**src/rtl/alu_result_serializer_pkg.sv**
```systemverilog
// Shared definitions for the ALU result serializer: FSM state encoding and byte-count helpers.
// Imported by the interface, the holding register and the top level.
package alu_result_serializer_pkg;

  localparam int WIDTH_DEF = 16;

  typedef enum logic [1:0] {
    ST_IDLE    = 2'd0,
    ST_PRESENT = 2'd1,
    ST_DRAIN   = 2'd2
  } state_e;

  function automatic int nbytes(input int width);
    return width / 8;
  endfunction

  // The byte counter needs at least one bit, even when a result is a single byte.
  function automatic int cnt_width(input int n_bytes);
    return (n_bytes > 1) ? $clog2(n_bytes) : 1;
  endfunction

endpackage

```
**src/rtl/alu_result_serializer_if.sv**
```systemverilog
// Handshake bundle between the ALU result register, the serializer and UART_TX.
// The master side is the surrounding system (ALU plus UART); the slave side is the serializer.
interface alu_result_serializer_if
  import alu_result_serializer_pkg::*;
#(
  parameter int Width = WIDTH_DEF
);
  logic [Width-1:0] ALU_OUT;
  logic             OUT_Valid;
  logic             TX_Busy;
  logic [7:0]       TX_P_DATA;
  logic             TX_D_VLD;

  modport master (
    output ALU_OUT, OUT_Valid, TX_Busy,
    input  TX_P_DATA, TX_D_VLD
  );

  modport slave (
    input  ALU_OUT, OUT_Valid, TX_Busy,
    output TX_P_DATA, TX_D_VLD
  );
endinterface

```
**src/rtl/alu_res_hold_reg.sv**
```systemverilog
// One-entry holding buffer for a pending ALU result while the shifter is still sending.
// A simultaneous read and write replaces the entry and leaves it full.
module alu_res_hold_reg
  import alu_result_serializer_pkg::*;
#(
  parameter int Width = WIDTH_DEF
) (
  input  logic             CLK,
  input  logic             RST,
  input  logic             wr,
  input  logic             rd,
  input  logic [Width-1:0] din,
  output logic             full,
  output logic [Width-1:0] dout
);

  always_ff @(posedge CLK) begin
    if (!RST) begin
      full <= 1'b0;
    end else if (wr) begin
      full <= 1'b1;
    end else if (rd) begin
      full <= 1'b0;
    end
  end

  // NOTE: the data word is qualified by 'full', so it carries no reset; only control state is reset.
  always_ff @(posedge CLK) begin
    if (wr) begin
      dout <= din;
    end
  end

endmodule

```
**src/rtl/alu_result_serializer.sv**
```systemverilog
// Serializes each valid ALU result LSB-byte-first onto the UART_TX parallel handshake,
// with a one-deep holding buffer so back-to-back results do not stall the ALU.
module alu_result_serializer
  import alu_result_serializer_pkg::*;
#(
  parameter int Width = WIDTH_DEF
) (
  input  logic                  CLK,
  input  logic                  RST,
  alu_result_serializer_if.slave bus,
  input  logic                  ERR_Clr,
  output logic                  Busy,
  output logic                  Frame_Done,
  output logic                  OVR_Err
);

  localparam int NBYTES = nbytes(Width);
  localparam int CNT_W  = cnt_width(NBYTES);
  localparam logic [CNT_W-1:0] LAST_CNT = CNT_W'(NBYTES - 1);

  state_e           state;
  logic [Width-1:0] shift_q;
  logic [CNT_W-1:0] cnt_q;
  logic [7:0]       tx_data_q;
  logic             tx_vld_q;
  logic             frame_done_q;
  logic             ovr_err_q;

  logic             hold_full;
  logic [Width-1:0] hold_data;
  logic             hold_wr;
  logic             hold_rd;

  logic             idle;
  logic             last_done;
  logic             load_direct;
  logic             drop;
  logic [Width-1:0] load_word;
  logic [Width-1:0] next_shift;

  // NOTE: every signal in this block is assigned on every pass, so no latch can be inferred.
  always_comb begin
    idle        = (state == ST_IDLE);
    last_done   = (state == ST_DRAIN) && !bus.TX_Busy && (cnt_q == LAST_CNT);
    hold_rd     = hold_full && (idle || last_done);
    load_direct = idle && !hold_full && bus.OUT_Valid;
    // A held result always goes ahead of a newly arriving one.
    load_word   = hold_full ? hold_data : bus.ALU_OUT;
    next_shift  = shift_q >> 8;
    hold_wr     = bus.OUT_Valid && !load_direct && (!hold_full || hold_rd);
    drop        = bus.OUT_Valid && !load_direct && hold_full && !hold_rd;
  end

  alu_res_hold_reg #(.Width(Width)) u_hold (
    .CLK  (CLK),
    .RST  (RST),
    .wr   (hold_wr),
    .rd   (hold_rd),
    .din  (bus.ALU_OUT),
    .full (hold_full),
    .dout (hold_data)
  );

  // NOTE: state registers use non-blocking assignments so every flop samples pre-edge values.
  always_ff @(posedge CLK) begin
    if (!RST) begin
      state        <= ST_IDLE;
      shift_q      <= '0;
      cnt_q        <= '0;
      tx_data_q    <= '0;
      tx_vld_q     <= 1'b0;
      frame_done_q <= 1'b0;
    end else begin
      frame_done_q <= 1'b0;
      case (state)
        ST_IDLE: begin
          if (hold_rd || load_direct) begin
            shift_q   <= load_word;
            cnt_q     <= '0;
            tx_data_q <= load_word[7:0];
            tx_vld_q  <= 1'b1;
            state     <= ST_PRESENT;
          end
        end
        ST_PRESENT: begin
          if (bus.TX_Busy) begin
            tx_vld_q <= 1'b0;
            state    <= ST_DRAIN;
          end
        end
        ST_DRAIN: begin
          if (!bus.TX_Busy) begin
            if (cnt_q != LAST_CNT) begin
              cnt_q     <= cnt_q + CNT_W'(1);
              shift_q   <= next_shift;
              tx_data_q <= next_shift[7:0];
              tx_vld_q  <= 1'b1;
              state     <= ST_PRESENT;
            end else begin
              frame_done_q <= 1'b1;
              if (hold_full) begin
                shift_q   <= hold_data;
                cnt_q     <= '0;
                tx_data_q <= hold_data[7:0];
                tx_vld_q  <= 1'b1;
                state     <= ST_PRESENT;
              end else begin
                state <= ST_IDLE;
              end
            end
          end
        end
        default: state <= ST_IDLE;
      endcase
    end
  end

  // Sticky overrun flag; a new drop outranks a clear in the same cycle.
  always_ff @(posedge CLK) begin
    if (!RST) begin
      ovr_err_q <= 1'b0;
    end else if (drop) begin
      ovr_err_q <= 1'b1;
    end else if (ERR_Clr) begin
      ovr_err_q <= 1'b0;
    end
  end

  assign bus.TX_P_DATA = tx_data_q;
  assign bus.TX_D_VLD  = tx_vld_q;
  assign Frame_Done    = frame_done_q;
  assign OVR_Err       = ovr_err_q;
  assign Busy          = (state != ST_IDLE) | hold_full;

endmodule

```
**src/flat_wrapper.sv**
```systemverilog
// flat-port wrapper written by rule: the top's interface ports become plain ports
module alu_result_serializer_flat import alu_result_serializer_pkg::*;
#(
  parameter int Width = WIDTH_DEF
)
  (CLK, RST, ERR_Clr, Busy, Frame_Done, OVR_Err, bus_ALU_OUT, bus_OUT_Valid, bus_TX_Busy, bus_TX_P_DATA, bus_TX_D_VLD);
  alu_result_serializer_if #(.Width(Width)) bus_i ();
  input  logic CLK;
  input  logic RST;
  input  logic ERR_Clr;
  output logic Busy;
  output logic Frame_Done;
  output logic OVR_Err;
  input wire logic [$bits(bus_i.ALU_OUT)-1:0] bus_ALU_OUT;
  input wire logic [$bits(bus_i.OUT_Valid)-1:0] bus_OUT_Valid;
  input wire logic [$bits(bus_i.TX_Busy)-1:0] bus_TX_Busy;
  output wire logic [$bits(bus_i.TX_P_DATA)-1:0] bus_TX_P_DATA;
  output wire logic [$bits(bus_i.TX_D_VLD)-1:0] bus_TX_D_VLD;
  assign bus_i.ALU_OUT = bus_ALU_OUT;
  assign bus_i.OUT_Valid = bus_OUT_Valid;
  assign bus_i.TX_Busy = bus_TX_Busy;
  assign bus_TX_P_DATA = bus_i.TX_P_DATA;
  assign bus_TX_D_VLD = bus_i.TX_D_VLD;
  alu_result_serializer #(.Width(Width)) u_core (.CLK(CLK), .RST(RST), .bus(bus_i), .ERR_Clr(ERR_Clr), .Busy(Busy), .Frame_Done(Frame_Done), .OVR_Err(OVR_Err));
endmodule
```
**config.mk**
```make
export PLATFORM = ihp-sg13g2
export DESIGN_NAME = alu_result_serializer_flat
export DESIGN_NICKNAME = d
export VERILOG_FILES = /design/src/rtl/alu_result_serializer_pkg.sv /design/src/rtl/alu_result_serializer_if.sv /design/src/rtl/alu_res_hold_reg.sv /design/src/rtl/alu_result_serializer.sv /design/src/flat_wrapper.sv
export SDC_FILE = /design/constraint.sdc
export NUM_CORES = 1
export LEC_CHECK = 0
export BUFFER_PORTS_ARGS = -buffer_cell sg13g2_buf_2
export CAP_MARGIN = 20
export CORE_ASPECT_RATIO = 1.25
export CORE_MARGIN = 20
export CORE_UTILIZATION = 50
export CTS_BUF_LIST = sg13g2_buf_4 sg13g2_buf_8
export CTS_CLUSTER_SIZE = 5
export DETAILED_ROUTE_END_ITERATION = 7
export GPL_TIMING_DRIVEN = 0
export PLACE_DENSITY = 0.72
export SLEW_MARGIN = 20
export SYNTH_ARGS = -nofsm -noshare
export SYNTH_HDL_FRONTEND = slang
export SYNTH_SLANG_ARGS = --single-unit
```
**constraint.sdc**
```tcl
create_clock -name CLK -period 2 [get_ports CLK]
set_clock_uncertainty 0.05 [all_clocks]
set_input_delay 0.1 -clock CLK [delete_from_list [all_inputs] [get_ports CLK]]
set_output_delay 0.1 -clock CLK [all_outputs]
set_load 0.05 [all_outputs]
```
==> results of run 1 <==
## cell usage in the layout, fill, tap and decap left out, types with 2 or more instances in the layout
| cell | netlist | layout |
|---|---|---|
| buf_2 | 5 | 37 |
| and4_1 | 8 | 8 |
| mux2_1 | 48 | 48 |
| buf_8 | 4 | 4 |
| inv_1 | 11 | 12 |
| nand4_1 | 8 | 8 |
| buf_1 | 13 | 28 |
| nor2_1 | 6 | 6 |
| dfrbpq_1 | 39 | 39 |
| tiehi | 1 | 39 |
| buf_4 | 1 | 10 |
| o21ai_1 | 15 | 15 |
| a22oi_1 | 2 | 2 |
| nand2_1 | 10 | 10 |
| nand3_1 | 8 | 8 |
| nor2b_2 | 2 | 2 |
| a21oi_1 | 9 | 9 |
| and2_1 | 3 | 3 |
| nor2b_1 | 3 | 3 |
| nor2_2 | 2 | 2 |
| nor3_1 | 10 | 10 |
## cell usage after synthesis (all sizes together)
| library cell | instances |
|---|---|
| and3 | 1 |
| buf | 24 |
| nor2 | 8 |
| nand4 | 8 |
| or3 | 1 |
| nand2b | 1 |
| nor2b | 5 |
| nand2 | 10 |
| nor3 | 10 |
| a21oi | 10 |
| dfrbpq | 39 |
| a22oi | 2 |
| inv | 12 |
| and2 | 3 |
| a221oi | 1 |
| mux2 | 48 |
| and4 | 8 |
| nand3 | 8 |
| tiehi | 1 |
| o21ai | 15 |
## sequential cells by signal (all words and copies together) (netlist names)
signal and cells:
u_core.u_hold.dout 16, u_core.Frame_Done 1, u_core.OVR_Err 1, u_core.state 2, u_core.u_hold.full 1, u_core.shift_q 9
u_core.bus.TX_D_VLD 1, u_core.bus.TX_P_DATA 7, u_core.cnt_q 1
## power groups by stage
stage / sequential [mW] / clock (mW) / combinational, mW
3_5_place_dp: 1.33 / 0 / 0.373
6_report: 1.32 / 0.345 / 0.374
4_1_cts: 1.32 / 0.357 / 0.375
5_1_grt: 1.33 / 0.385 / 0.407
2_1_floorplan: 1.32 / 0 / 0.285
3_3_place_gp: 1.33 / 0 / 0.357
## kinds of logic after synthesis
logic type             count (synthesis)  synth area share [%]
AND/OR/NAND/NOR                       63                  15.3
multiplexers                          48                  21.6
flip-flops                            39                  47.3
buffers and inverters                 36                  8.94
AO/OA/AOI/OAI                         28                  6.65
other                                  1                 0.180
## cell type report
type	count	area share (%)
sequential	39	39.4
multi-input combinational	139	36.3
timing repair buffer	47	8.23
buffer	24	6.06
tie	39	5.84
clock buffer	9	2.69
inverter	12	1.38
clock inverter	1	0.112
## stage by stage
step / util, % / instances / cell area [µm²] / power (mW)
2_1_floorplan: - / 253 / 4310 / 1.60
3_3_place_gp: 60.8 / 285 / 4600 / 1.68
3_5_place_dp: 62.2 / 300 / 4710 / 1.71
4_1_cts: 64.0 / 310 / 4850 / 2.05
5_1_grt: 64.0 / 310 / 4850 / 2.12
6_report: 64.0 / 310 / 4850 / 2.04
## how the worst max path moves through the flow
stage                    start                endpoint  slack, ns  cells after the start
3_3_place_gp      u_core.cnt_q   u_core.u_hold.dout[9]       0.76                      6
4_1_cts           u_core.cnt_q   u_core.u_hold.dout[8]       0.22                      8
6_report          u_core.cnt_q   u_core.u_hold.dout[8]       0.23                      8
2_1_floorplan  u_core.state[1]  u_core.u_hold.dout[15]       0.77                      6
5_1_grt           u_core.cnt_q   u_core.u_hold.dout[8]       0.11                      8
3_5_place_dp      u_core.cnt_q   u_core.u_hold.dout[8]       0.24                      8
## layer usage
layer   share of wire (%)  vias to the layer above  routed length [µm]
Metal4                2.2                        0                 156
Metal3                 41                       35                2920
Metal1                  -                      936                   -
Metal2                 56                      747                3980
Metal5                  0                        -                   0
==> results_dict.tcl, run 1 <==
set metrics [dict create \
    yosysTopAreaCell "dfrbpq_1" \
    die_w_um 120 \
    rsz0062_at_grt "false" \
    core_um2 7580 \
    wl_per_cell_um 22.8 \
    cts_tree "built" \
    whs_ns 0.0192 \
    power_frac_seq_pct 64.7 \
    hold_buffers 0 \
    final-setup-viol-count 0 \
    r2r_slack_ns 0.23 \
    avgSynthCellArea_um2 18.8 \
    fillerInstances 397 \
    min_path_type "primary input to register" \
    busiest_layer "Metal2" \
    path_delay_family "buffers and inverters" \
    via_per_inst 5.54 \
    worstHoldEndpoint "u_core.u_hold.dout[10]" \
    tightest_slew_ns 0.283 \
    cts_resized 0 \
    metal3_usage_pct 9.11 \
    drc 0 \
    outcome "completed" \
    fmax_mhz 566 \
    clkSlewWorstSetupHoldPaths_ns 0.04 \
    drv_cap 0 \
    switching_share_pct 20.6 \
    groute.usage.overall_pct 6.10 \
    worstPathRequired_ns 2.06 \
    tns_ns 0 \
    cpMostUsedCell "buf_1" \
    clockBufferDepth 2 \
    reg2reg_depth 8 \
    netSwitchingPower_mw 0.419 \
    slew_viol_final 0 \
    cp_slowest_cell "dfrbpq_1" \
    area_delta_synth_final_pct 20.1 \
    postRouteAntennaNets 0 \
    ys_warn_count 1 \
    seqCellArea_um2 1910 \
    drive_above_1_share_pct 18.7 \
    ys_seq_area_share_pct 47.3 \
    slew_headroom_pct 88.7 \
    start_util_pct 53.3 \
    synth_cells 215 \
    fanout_violations 0 \
    die_h_um 140 \
    path_max_fanout 8 \
    whs_path_depth 2 \
    grt.overflow.total 0 \
    rows 25 \
    fin_crit_ns 1.77 \
    syn_area_um2 4040 \
    firstDrtPassIters 4 \
    r2r-end "u_core.u_hold.dout[8]" \
    ys_ff_latch 39 \
    ys_types 28 \
    clock-sinks 39 \
    grt_max_degree 9 \
    p_int_mw 1.62 \
    crit_arrival_ns 1.83 \
    nets 332 \
    routabilityCongestion 0.473 \
    p_clk_share_pct 16.9 \
    metal4_usage_pct 0 \
    start_kind "register" \
    ir_drop_uv 2750 \
    drt-initial-drc-count 103 \
    grt_pass1_wl_mm 11.3 \
    port_buffers 32 \
    power_density_nw_per_um2 420 \
    cp_slowest_stage_delay_ns 0.22 \
    use_metal2_pct 16.1 \
    cts_setup_buffers 0 \
    setup.worst_path.end_class "register" \
    via_count 1718 \
    comb_power_share_pct 18.4 \
    critPathKind "register to register" \
    p_leak_nw 197 \
    grt_pass1_vias 1880 \
    fin_crit_sh_pct 88.4 \
    synth_top_area_share_pct 47.3 \
    wl_mm 7.06 \
    synth_area_leaders "dfrbpq_1, mux2_1, o21ai_1" \
    ios 33 \
    hpwl_mm 5.52 \
    final_hold_viol_count 0 \
    crit_chain "buf_16 > buf_1 > nor2b_2 > a21oi_2 > nor2_2 > buf_8 > buf_1 > mux2_1" \
    numCtsBuffers 9 \
    multi_input_area_um2 1760 \
    insertion_delay_ns 0.23 \
    antenna_found_initial 0 \
    fin_ws_ns 0.232 \
    cp.buffers_inverters 4 \
    die_area_um2 16900 \
    timing.rr.start "u_core.cnt_q" \
    hold_start "bus_ALU_OUT[10]" \
    nWellTaps 0 \
    n_antenna_cell 0 \
    root_buffer "buf_4" \
    preCtsSetupSlack_ns 0.244 \
    ctsHtreeMaxLevel 3 \
]
Power figures use the tool's default switching activity.
==> run 2, diff against run 1 <==
Settings changed: REMOVE_ABC_BUFFERS set to 1.
==> results_dict.tcl, run 2 (synthesis results as in run 1) <==
set metrics [dict create \
    setup.worst_path.end_class "register" \
    grt.overflow.total 0 \
    power_density_nw_per_um2 428 \
    die_h_um 140 \
    path_max_fanout 8 \
    cpMostUsedCell "buf_1" \
    use_metal2_pct 16.1 \
    fanout_violations 0 \
    hpwl_mm 5.38 \
    wl_per_cell_um 23.8 \
    die_area_um2 16900 \
    antenna_found_initial 0 \
    n_antenna_cell 0 \
    busiest_layer "Metal2" \
    drive_above_1_share_pct 15.9 \
    slew_viol_final 0 \
    drc 0 \
    reg2reg_depth 8 \
    crit_arrival_ns 1.85 \
    wl_mm 7.19 \
    ir_drop_uv 1820 \
    final_hold_viol_count 0 \
    clockBufferDepth 2 \
    via_per_inst 5.77 \
    crit_chain "buf_1 > buf_1 > or3_1 > nand2_1 > nor2_2 > buf_1 > buf_2 > mux2_1" \
    via_count 1742 \
    numCtsBuffers 9 \
    nets 324 \
    cp_slowest_stage_delay_ns 0.27 \
    fillerInstances 407 \
    drv_cap 0 \
    nWellTaps 0 \
    fmax_mhz 558 \
    cts_tree "built" \
    dp.cells 287 \
    fin_ws_ns 0.207 \
    insertion_delay_ns 0.23 \
    metal4_usage_pct 0 \
    outcome "completed" \
    worstPathRequired_ns 2.06 \
    ios 33 \
    path_delay_family "buffers and inverters" \
    port_buffers 32 \
    cp_slowest_cell "buf_1" \
    largest_reg_flops 16 \
    final_cell_mix "mux2_1, dfrbpq_1, tiehi, buf_2, buf_1" \
    area_delta_synth_final_pct 16.9 \
    final-setup-viol-count 0 \
    dpl-instance-area_um2 4500 \
    metal3_usage_pct 9.64 \
    core_um2 7580 \
    grt_max_degree 9 \
    tightest_slew_ns 0.278 \
    ctsHtreeMaxLevel 3 \
    critPathKind "register to register" \
    grt_pass1_vias 1807 \
    routabilityCongestion 0.473 \
    grt_pass1_wl_mm 11.3 \
    firstDrtPassIters 4 \
    preCtsSetupSlack_ns 0.125 \
    p_leak_nw 199 \
    layout_commonest_cell "mux2_1" \
    groute.usage.overall_pct 6.26 \
    start_kind "register" \
    regMostFlops "u_core.u_hold.dout" \
    fin_crit_sh_pct 89.6 \
    final_area_um2 4720 \
    min_path_type "primary input to register" \
    rows 25 \
    whs_path_depth 2 \
    start_util_pct 53.3 \
    cp_num_cells 8 \
    fin_crit_ns 1.79 \
    rsz0062_at_grt "false" \
    clock-sinks 39 \
    slew_headroom_pct 88.9 \
    die_w_um 120 \
    postRouteAntennaNets 0 \
    fin_cells 302 \
    root_buffer "buf_4" \
    drt-initial-drc-count 112 \
    tns_ns 0 \
    whs_ns 0.0212 \
    cp.buffers_inverters 4 \
    clkSlewWorstSetupHoldPaths_ns 0.04 \
]
[run 2: cell types whose count changed in the layout (fill, tap and decap cells not counted), sizes merged]
cell and change:
dlygate4sd3 +5, buf -13
[run 2: per-stage QoR]
step           utilization [%]  power [mW]
6_report                  62.3        2.02
3_5_place_dp              59.4        1.68
4_1_cts                   61.4        2.03
2_1_floorplan                -        1.57
5_1_grt                   62.3        2.09
3_3_place_gp              56.9        1.65
[run 2: final timing paths]
check | startpoint | to | slack, ns
worst max-delay path | u_core.u_hold.full | u_core.u_hold.dout[0] | 0.21
worst min-delay path | bus_ALU_OUT[14] | u_core.u_hold.dout[14] | 0.02
worst max register to register | u_core.u_hold.full | u_core.u_hold.dout[0] | 0.21
worst min register to register | u_core.shift_q[14] | u_core.shift_q[14] | 0.24
[run 2: worst reg2reg max path: cells and delay by family, from the launching register on]
family        cells  stage delay [ns]
simple gates      3             0.33
mux               1             0.20
buf+inv           4             0.92
flops             1             0.18
[run 2: routing by layer]
| layer | vias to the layer above | wire [µm] |
|---|---|---|
| Metal3 | 47 | 3100 |
| Metal2 | 778 | 3860 |
| Metal5 | - | 0 |
| Metal4 | 0 | 234 |
| Metal1 | 917 | - |
[run 2: area by class of cell]
| cell class | count | area (µm²) | area share [%] |
|---|---|---|---|
| inverter | 12 | 67.1 | 1.42 |
| sequential | 39 | 1910 | 40.5 |
| multi-input combinational | 139 | 1760 | 37.3 |
| clock inverter | 1 | 5.44 | 0.115 |
| timing repair buffer | 63 | 562 | 11.9 |
| clock buffer | 9 | 131 | 2.77 |
| tie | 39 | 283 | 6.00 |
[run 2: repair_timing]
item,4_1_cts,5_1_grt
setup buffers,0,0
resized for setup,0,1
hold buffers,1,4
setup endpoints to repair,0,2
endpoints found under the hold margin,1,4
[run 2: power by group]
group	switching, mW	total [mW]	internal (mW)
combinational	0.175	0.357	0.183
sequential	0.0626	1.32	1.25
clock	0.178	0.344	0.166
